## src/rtl/l2_instruction_responder.sv

```systemverilog
// rtl/l2_instruction_responder.sv - L2 stand-in answering I-cache line misses from a word-writable store
//
// Ports:
//   clk, rst_n                               clock, synchronous active-low reset
//   address_to_l2_valid/ready_instruction_cache, address_to_l2_instruction_cache
//                                            block-address request handshake
//   data_from_l2_valid/ready_instruction_cache, data_from_l2_instruction_cache
//                                            line response handshake (word 0 in the MSBs)
//   l2_address_error                         response came from an out-of-range block
//   word_write_enable/address/data           backdoor word preload (word index, not byte)
module l2_instruction_responder #(
  parameter int ADDRESS_WIDTH       = 32,
  parameter int WORD_SIZE           = 4,
  parameter int WORD_PER_BLOCK      = 16,
  parameter int L2_DEPTH_BLOCKS     = 4,
  parameter int BLOCK_ADDRESS_WIDTH = 26,
  parameter int READ_LATENCY        = 2,
  localparam int WORD_WIDTH         = 8 * WORD_SIZE,
  localparam int BLOCK_WIDTH        = WORD_WIDTH * WORD_PER_BLOCK
) (
  input  logic                           clk,
  input  logic                           rst_n,
  input  logic                           address_to_l2_valid_instruction_cache,
  output logic                           address_to_l2_ready_instruction_cache,
  input  logic [BLOCK_ADDRESS_WIDTH-1:0] address_to_l2_instruction_cache,
  output logic                           data_from_l2_valid_instruction_cache,
  input  logic                           data_from_l2_ready_instruction_cache,
  output logic [BLOCK_WIDTH-1:0]         data_from_l2_instruction_cache,
  output logic                           l2_address_error,
  input  logic                           word_write_enable,
  input  logic [ADDRESS_WIDTH-1:0]       word_write_address,
  input  logic [WORD_WIDTH-1:0]          word_write_data
);

  localparam int DEPTH_WORDS = L2_DEPTH_BLOCKS * WORD_PER_BLOCK;
  localparam int WIDX_W      = (DEPTH_WORDS > 1) ? $clog2(DEPTH_WORDS) : 1;
  localparam int BIDX_W      = (L2_DEPTH_BLOCKS > 1) ? $clog2(L2_DEPTH_BLOCKS) : 1;
  localparam int CNT_W       = (READ_LATENCY > 1) ? $clog2(READ_LATENCY) : 1;

  localparam logic [BLOCK_ADDRESS_WIDTH-1:0] DEPTH_BLK   = BLOCK_ADDRESS_WIDTH'(L2_DEPTH_BLOCKS);
  localparam logic [ADDRESS_WIDTH-1:0]       DEPTH_WRD   = ADDRESS_WIDTH'(DEPTH_WORDS);
  localparam logic [CNT_W-1:0]               CNT_RELOAD  = CNT_W'(READ_LATENCY - 1);

  typedef enum logic [1:0] {
    ST_IDLE    = 2'd0,
    ST_WAIT    = 2'd1,
    ST_RESPOND = 2'd2
  } state_t;

  state_t                         state;
  logic [CNT_W-1:0]               cnt;
  logic [BLOCK_ADDRESS_WIDTH-1:0] addr_q;
  logic [WORD_WIDTH-1:0]          mem [0:DEPTH_WORDS-1];
  logic [BLOCK_WIDTH-1:0]         line_rd;
  logic [BIDX_W-1:0]              blk_idx;
  logic                           addr_in_range;

  // Ready is a pure decode of the state, gated by reset so it reads 0 while
  // reset is held and 1 in the very first cycle after release.
  assign address_to_l2_ready_instruction_cache = rst_n && (state == ST_IDLE);

  // Full-width compare: high address bits never alias onto a valid block.
  assign addr_in_range = (addr_q < DEPTH_BLK);
  assign blk_idx       = addr_q[BIDX_W-1:0];

  // Assemble the requested line straight from the store; word 0 lands in the MSBs.
  always_comb begin
    line_rd = '0;
    for (int j = 0; j < WORD_PER_BLOCK; j++) begin
      line_rd[BLOCK_WIDTH-1-WORD_WIDTH*j -: WORD_WIDTH] =
        mem[WIDX_W'(int'(blk_idx) * WORD_PER_BLOCK + j)];
    end
  end

  // Backdoor store. Not reset, so preloaded contents survive a reset. The
  // line load samples mem through line_rd before this edge's write lands,
  // giving read-before-write when both happen on the same edge.
  always_ff @(posedge clk) begin
    if (word_write_enable && (word_write_address < DEPTH_WRD)) begin
      mem[WIDX_W'(word_write_address)] <= word_write_data;
    end
  end

  always_ff @(posedge clk) begin
    if (!rst_n) begin
      state                                <= ST_IDLE;
      cnt                                  <= '0;
      addr_q                               <= '0;
      data_from_l2_valid_instruction_cache <= 1'b0;
      data_from_l2_instruction_cache       <= '0;
      l2_address_error                     <= 1'b0;
    end else begin
      case (state)
        ST_IDLE: begin
          if (address_to_l2_valid_instruction_cache) begin
            addr_q <= address_to_l2_instruction_cache;
            cnt    <= CNT_RELOAD;
            state  <= ST_WAIT;
          end
        end
        ST_WAIT: begin
          if (cnt != '0) begin
            cnt <= cnt - 1'b1;
          end else begin
            data_from_l2_valid_instruction_cache <= 1'b1;
            if (addr_in_range) begin
              data_from_l2_instruction_cache <= line_rd;
              l2_address_error               <= 1'b0;
            end else begin
              data_from_l2_instruction_cache <= '0;
              l2_address_error               <= 1'b1;
            end
            state <= ST_RESPOND;
          end
        end
        ST_RESPOND: begin
          // Line is held stable until the consumer takes it; no new request
          // is accepted on the completion edge itself.
          if (data_from_l2_ready_instruction_cache) begin
            data_from_l2_valid_instruction_cache <= 1'b0;
            data_from_l2_instruction_cache       <= '0;
            l2_address_error                     <= 1'b0;
            state                                <= ST_IDLE;
          end
        end
        default: begin
          state <= ST_IDLE;
        end
      endcase
    end
  end

endmodule

```

## config.mk

```make
export PLATFORM = asap7
export DESIGN_NAME = l2_instruction_responder
export DESIGN_NICKNAME = d
export VERILOG_FILES = /design/src/rtl/l2_instruction_responder.sv
export SDC_FILE = /design/constraint.sdc
export NUM_CORES = 2
export LEC_CHECK = 0
export BUFFER_PORTS_ARGS = -buffer_cell BUFx2_ASAP7_75t_R
export CAP_MARGIN = 15
export CORE_MARGIN = 1.5
export CORE_UTILIZATION = 35
export CORNER = WC
export CTS_CLUSTER_SIZE = 30
export DETAILED_ROUTE_END_ITERATION = 8
export SETUP_SLACK_MARGIN = 2.0
export SYNTH_ARGS = -nofsm -noshare
export SYNTH_HDL_FRONTEND = slang
export SYNTH_SLANG_ARGS = --single-unit
```

## constraint.sdc

```tcl
# times in ps, capacitances in fF
create_clock -name clk -period 400 [get_ports clk]
set_input_delay 20 -clock clk [delete_from_list [all_inputs] [get_ports clk]]
set_output_delay 20 -clock clk [all_outputs]
set_load 2 [all_outputs]
```

Yosys cells after proc, flatten, opt, wreduce, memory -nomap -nowiden
Memory sizes are Yosys's and may differ from the RTL's. A register that Yosys moved wholly into a read port is not among the register bits. Cells that the tools add are included.

Memories kept: 1. Bits of input ports: 95. RAM bits: 2048. Output and inout bits: 515. Flip-flop bits (word level): 543. Word-level logic and storage cells: 60.

Reduce and logical (&&, ||, !) cells: 9. $add $sub $neg: 16. Multiplexer cells: 21. Magnitude comparators: 2. Equal/unequal tests: 5.

Memories: mem (depth 64, width 32, read ports 16, clocked after Yosys merged registers in 1, wr ports 1, RTL line 53) `logic [WORD_WIDTH-1:0] mem [0:DEPTH_WORDS-1];`.

Operator list (count): 512-bit two-way mux (3); 512-bit one-hot mux with 2 select lines (1); 6-bit by 4-bit adder with 6-bit output, second input constant (8); 32-bit by 7-bit < comparator with 1-bit output, second input constant (1); 26-bit by 3-bit < comparator with 1-bit output, second input constant (1); 6-bit by 3-bit adder with 6-bit output, second input constant (4); 6-bit by 2-bit adder with 6-bit output, second input constant (2); 6-bit two-way mux (2); 1-bit two-way mux (8); 6-bit by 1-bit adder with 6-bit output, second input constant (1); 2-bit two-way mux (3); 2-bit != test, second input constant (3); 1-bit one-hot mux with 2 select lines (3); 2-bit one-hot mux with 3 select lines (1); 3-bit AND reduction (2); 2-bit AND reduction (2); 2-bit nonzero test (2); 2-bit by 1-bit == test with 1-bit output, second input constant (1); 2-bit == test, second input constant (1); 1-bit logical AND (2); 2-bit logical NOT (1); 1-bit subtractor, second input constant (1).

Depth between registers and ports, before layout
An unclocked memory read counts as a cell.

Depth after elaboration: 5. Depth in mapped cells: 9. Depth with buffers taken out: 5.

Worst setup path before layout
OpenSTA, ideal clock, no wires.

Kind: input port to flip-flop. From: input port word_write_address[23]. To: memory mem[10][10] (netlist name). Stages on the path: 9. Arrival: 419.1 ps. Library setup time: 28.3 ps. Path slack: -47.4 ps. Cell sequence: OR4x1 > OR5x1 > BUFx3 > BUFx3 > OR5x1 > BUFx6f > BUFx12f > NAND2x1 > OA21x2.

Word-level cells in the longest chain between the ends: 4.

Ends and longest elaborated chain: from (decl) (RTL line 31) `input logic [ADDRESS_WIDTH-1:0] word_write_address,`; 32-bit by 7-bit < comparator with 1-bit output (RTL line 79) `if (word_write_enable && (word_write_address < DEPTH_WRD)) begin`; 1-bit logical AND (RTL line 79); 1-bit two-way mux (RTL line 79); 1-bit two-way mux (not written as such) (RTL line 80) `mem[WIDX_W'(word_write_address)] <= word_write_data;`; to (decl) (RTL line 53).

Every way passes these cells.

Worst setup path after layout
From: register addr_q[5]. To: register data_from_l2_instruction_cache[494].

Word-level cells in the longest chain between the ends: 4.

Ends and longest elaborated chain: from (decl) (RTL line 52) `logic [BLOCK_ADDRESS_WIDTH-1:0] addr_q;`; from (signal assigned) (RTL line 96) `addr_q <= address_to_l2_instruction_cache;`; 26-bit by 3-bit < comparator with 1-bit output (RTL line 63) `assign addr_in_range = (addr_q < DEPTH_BLK);`; 512-bit two-way mux (RTL line 106) `if (addr_in_range) begin`; 512-bit two-way mux (RTL line 102) `if (cnt != '0) begin`; 512-bit one-hot mux with 2 select lines (RTL line 93) `case (state)`; to (signal assigned) (RTL line 107) `data_from_l2_instruction_cache <= line_rd;`; to (decl) (RTL line 28) `output logic [BLOCK_WIDTH-1:0] data_from_l2_instruction_cache,`.

Every way passes these cells. The select of a mux whose other input is x is not followed. A chain may end at the register's enable or synchronous reset.

==> impl_metrics.prom <==
# TYPE chip_impl_metric gauge
chip_impl_info{name="status",value="complete, but fails checks"} 1
chip_impl_info{name="failing_checks",value="negative setup slack"} 1
chip_impl_metric{name="fp-row-count",unit=""} 259
chip_impl_metric{name="htreeDepth",unit=""} 4
chip_impl_metric{name="avgRoutedWirePerCell",unit="um"} 2.94
chip_impl_metric{name="switching_power",unit="uW"} 3010
chip_impl_metric{name="cp_max_fo",unit=""} 5
chip_impl_metric{name="dieHeight",unit="um"} 73.3
chip_impl_info{name="cts_root_buffer",value="BUFx16f_ASAP7_75t_R"} 1
chip_impl_metric{name="drtPass1Iterations",unit=""} 5
chip_impl_metric{name="drt_drc_violations_left",unit=""} 0
chip_impl_metric{name="drt.antenna.violating_nets",unit=""} 0
chip_impl_metric{name="start_util",unit=""} 0.352
chip_impl_metric{name="worstHoldPathCells",unit=""} 6
chip_impl_metric{name="drt_iter0_drc",unit=""} 2218
chip_impl_metric{name="io_pins",unit=""} 610
chip_impl_metric{name="syn2layout_area_growth",unit="%"} 9.79
chip_impl_metric{name="dp.cells",unit=""} 14300
chip_impl_info{name="min_delay_worst_endpoint",value="addr_q[1]"} 1
chip_impl_metric{name="holdWs",unit="ps"} 28.9
chip_impl_metric{name="period_minus_slack",unit="ps"} 524
chip_impl_metric{name="design_power_total",unit="uW"} 13100
chip_impl_metric{name="die_area",unit="um2"} 5370
chip_impl_metric{name="worst-r2r-setup-slack",unit="ps"} -124
chip_impl_metric{name="drv_cap",unit=""} 0
chip_impl_metric{name="postSynthCellCount",unit=""} 13200
chip_impl_metric{name="avgSynthCellArea",unit="um2"} 0.131
chip_impl_metric{name="numPortBuffers",unit=""} 609
chip_impl_metric{name="dr_total_vias",unit=""} 114000
chip_impl_metric{name="p_sw_frac",unit=""} 0.229
chip_impl_metric{name="timing.critical_path.slowest_cell_delay",unit="ps"} 82
chip_impl_metric{name="finalMaxSlewViolations",unit=""} 0
chip_impl_metric{name="power.share.combinational",unit=""} 0.093
chip_impl_info{name="min-delay-start",value="address_to_l2_instruction_cache[1]"} 1
chip_impl_metric{name="gp_congestion",unit=""} 0.554
chip_impl_metric{name="tns",unit="ps"} -48757
chip_impl_metric{name="design.core.area",unit="um2"} 4910
chip_impl_metric{name="timing.final.hold_violations",unit=""} 0
chip_impl_metric{name="final_worst_clock_skew",unit="ps"} 16.2
chip_impl_metric{name="irDropWorstVdd",unit="mV"} 5.47
chip_impl_metric{name="clock_power_share",unit=""} 0.445
chip_impl_metric{name="grt_overflow_total",unit=""} 0
chip_impl_metric{name="synth.lib_cells_used.distinct",unit=""} 26
chip_impl_info{name="grt_setup_unrepaired",value="true"} 1
chip_impl_metric{name="slew_headroom",unit=""} 0.245
chip_impl_metric{name="tritoncts.num_buffers",unit=""} 158
chip_impl_metric{name="max_slew.worst_pin.slew",unit="ps"} 242
chip_impl_metric{name="synthesis.yosys.warnings",unit=""} 1
chip_impl_metric{name="gr-usage-all-layers",unit=""} 0.0938
chip_impl_metric{name="floorplan.die.width",unit="um"} 73.3
chip_impl_metric{name="worstPathArrival",unit="ps"} 666
chip_impl_metric{name="power_per_cell_area",unit="nW/um2"} 6920
chip_impl_metric{name="fin_area",unit="um2"} 1900
chip_impl_metric{name="tritoncts_num_sinks",unit=""} 2593
chip_impl_info{name="crit_path_frequent_cell",value="BUFx12f_ASAP7_75t_R"} 1
chip_impl_info{name="clock_tree_from_tritoncts",value="built"} 1
chip_impl_metric{name="layout.filler_cells",unit=""} 22600
chip_impl_metric{name="layout.area.seq",unit="um2"} 756
chip_impl_info{name="worstSetupStartpointType",value="register"} 1
chip_impl_metric{name="synth.yosys.seq_area_share",unit=""} 0.438
chip_impl_metric{name="placed_instance_area",unit="um2"} 1770
chip_impl_info{name="critical_path_cell_by_cell",value="AND4x1 > AND5x2 > NAND3x2 > BUFx6f > BUFx12f > BUFx12f > BUFx12f > OAI22x1 > AND2x2"} 1
chip_impl_metric{name="postRouteWirelength",unit="um"} 43800
chip_impl_metric{name="first_global_vias",unit=""} 96200
chip_impl_metric{name="clkTransAtPathRegs",unit="ps"} 24
chip_impl_metric{name="detailedPlacementHpwl",unit="um"} 29100
chip_impl_info{name="end_kind",value="register"} 1
chip_impl_metric{name="critical_path_required",unit="ps"} 542
chip_impl_metric{name="insertion_delay_of_the_later_clocked_pin_in_the_worst_skew_pair",unit="ps"} 173
chip_impl_metric{name="largest_net_degree_at_the_start_of_global_routing",unit=""} 48
chip_impl_metric{name="grt_first_pass_wirelength",unit="um"} 61900
chip_impl_metric{name="max_freq",unit="GHz"} 1.91
chip_impl_info{name="critical_path_class",value="register to register"} 1
chip_impl_info{name="critical_path.slowest_cell",value="DFFHQNx1_ASAP7_75t_R"} 1
chip_impl_metric{name="static_leakage_power",unit="uW"} 28.5
chip_impl_info{name="min_path_type",value="input port to register"} 1
chip_impl_metric{name="antenna-diode-count",unit=""} 0
chip_impl_metric{name="internal_power",unit="uW"} 10100
chip_impl_metric{name="finalNonFillerCells",unit=""} 14900
chip_impl_metric{name="setup_violations",unit=""} 516
chip_impl_metric{name="worst_slack",unit="ps"} -124
chip_impl_metric{name="share_of_cells_above_drive_strength_1",unit=""} 0.408
chip_impl_metric{name="mappedNetlistArea",unit="um2"} 1730
chip_impl_metric{name="cts_max_path_buffers",unit=""} 4
chip_impl_metric{name="ys_seq_elements",unit=""} 2593
chip_impl_metric{name="power_frac_seq",unit=""} 0.462
chip_impl_info{name="reg2reg_to",value="data_from_l2_instruction_cache[494]"} 1
chip_impl_metric{name="nets",unit=""} 14100
chip_impl_metric{name="timing.reg2reg.worst_path_depth",unit=""} 9
chip_impl_metric{name="multiInputGateArea",unit="um2"} 780
chip_impl_metric{name="syn-num-nets",unit=""} 13300
chip_impl_metric{name="finalCritPeriodShare",unit=""} 1.31
chip_impl_info{name="r2r-start",value="addr_q[5]"} 1
chip_impl_metric{name="drt-vias-per-instance",unit=""} 7.61
[metrics by stage]
step | setup slack, ps | util
after floorplan | -29.6 | -
after global routing | -140 | 0.386
after detailed placement | -135 | 0.361
after CTS | -106 | 0.385
final | -124 | 0.386
after global placement | -132 | 0.361
[cells in the mapped netlist, drive strengths merged]
cell type     n  area share
AND2        513       0.026
AND3          3     0.00015
AND4          4     0.00024
AND5          3     0.00020
AO21          4     0.00020
AO22          1    0.000076
AOI21         1    0.000067
AOI22         1    0.000084
BUF        1238       0.072
DFFHQN     2593        0.44
INV        1552       0.039
NAND2      3099        0.16
NAND3         2     0.00019
NOR2        513       0.026
OA21       2048        0.12
OA211      1051       0.071
OAI21         1    0.000067
OAI22       512       0.043
OR2           1    0.000051
OR3          13     0.00066
OR4          28      0.0017
OR5          50      0.0034
[placed cells by master (no fill, tap or decap), types with 3 or more instances in the layout]
master	Yosys	layout
BUFx6f_ASAP7_75t_R	85	413
OR5x1_ASAP7_75t_R	50	50
AO21x1_ASAP7_75t_R	4	4
BUFx3_ASAP7_75t_R	196	189
INVx5_ASAP7_75t_R	0	7
INVx8_ASAP7_75t_R	0	3
BUFx24_ASAP7_75t_R	0	148
AND2x2_ASAP7_75t_R	513	513
CKINVDCx20_ASAP7_75t_R	0	3
BUFx4_ASAP7_75t_R	0	12
AND4x1_ASAP7_75t_R	4	4
BUFx4f_ASAP7_75t_R	14	35
DFFHQNx3_ASAP7_75t_R	0	3
OAI22x1_ASAP7_75t_R	512	512
BUFx2_ASAP7_75t_R	811	1163
NOR2x2_ASAP7_75t_R	0	6
INVx3_ASAP7_75t_R	0	14
BUFx12f_ASAP7_75t_R	132	59
BUFx10_ASAP7_75t_R	0	28
INVx1_ASAP7_75t_R	1552	1550
NAND2x1_ASAP7_75t_R	3099	3099
BUFx5_ASAP7_75t_R	0	39
OA21x2_ASAP7_75t_R	2048	2048
OR4x1_ASAP7_75t_R	28	28
OR3x1_ASAP7_75t_R	13	13
AND5x2_ASAP7_75t_R	0	3
DFFHQNx1_ASAP7_75t_R	2593	2590
AND3x1_ASAP7_75t_R	3	3
BUFx16f_ASAP7_75t_R	0	17
CKINVDCx12_ASAP7_75t_R	0	3
OA211x2_ASAP7_75t_R	1051	1051
NOR2x1_ASAP7_75t_R	513	507
[worst max-delay path: cells and delay by family (launching register included)]
| family | cells | cell delay [ps] |
|---|---|---|
| and+or+nand+nor | 4 | 185 |
| buffers and inverters | 4 | 159 |
| AOI/OAI and AO/OA | 1 | 20 |
| DFF | 1 | 82 |
[repair_timing]
action,in CTS,in global routing
gates cloned,9,11
pin swaps,12,16
hold endpoints to repair,2014,0
setup endpoints to repair,520,528
setup buffers,15,26
hold buffers,305,0
[final cells by class]
type	count	share of cell area
Timing Repair Buffer	1859	0.0961
Sequential cell	2593	0.399
Clock inverter	36	0.00388
Inverter	1552	0.0358
Tap cell	779	0.0120
Multi-Input combinational cell	7848	0.411
Clock buffer	245	0.0424
[layer usage]
layer  part of all wire  up-vias  GRT usage  routed length [um]
M5                0.024        6     0.0141                1040
M3                 0.47     4534      0.186               20700
M1                    -    44000          -                   -
M4                0.073      694     0.0173                3200
M2                 0.43    64300      0.238               18900
M6             0.000068        0          0                   3
M7                    0        -          0                   0
[how the worst max path moves through the flow]
| stage | slack, ps | to | depth (start not counted) | start |
|---|---|---|---|---|
| 4_1_cts | -106 | data_from_l2_instruction_cache[473] | 8 | addr_q[5] |
| 6_report | -124 | data_from_l2_instruction_cache[494] | 9 | addr_q[5] |
| 3_3_place_gp | -132 | mem[50][21] | 9 | word_write_address[23] |
| 3_5_place_dp | -135 | mem[0][24] | 9 | word_write_address[23] |
| 2_1_floorplan | -30 | mem[10][10] | 9 | word_write_address[17] |
| 5_1_grt | -140 | data_from_l2_instruction_cache[508] | 8 | state[0] |
[logic make-up (layout without fill, tap and decap cells)]
| logic type | after synthesis | in the layout | synth area share |
|---|---|---|---|
| AO/OA/AOI/OAI | 3619 | 3619 | 0.236 |
| buffers and inverters | 2790 | 3692 | 0.112 |
| flip-flops | 2593 | 2593 | 0.438 |
| AND/OR/NAND/NOR | 4229 | 4229 | 0.215 |
[power by group through the flow]
| stage | combinational (uW) | clock [uW] | sequential (uW) |
|---|---|---|---|
| after floorplan | 861 | 0 | 6270 |
| after global routing | 1280 | 6080 | 6060 |
| after detailed placement | 1160 | 0 | 6270 |
| after CTS | 1230 | 5890 | 6070 |
| final | 1220 | 5840 | 6070 |
| after global placement | 1160 | 0 | 6270 |
[flip-flops by register name, summed over array words and instances (netlist names), named ones only]
| register | count |
|---|---|
| addr_q | 26 |
| cnt | 1 |
| data_from_l2_instruction_cache | 512 |
| data_from_l2_valid_instruction_cache | 1 |
| l2_address_error | 1 |
| mem | 2048 |
| state | 2 |
No activity file was read; power rests on OpenSTA's default activity.
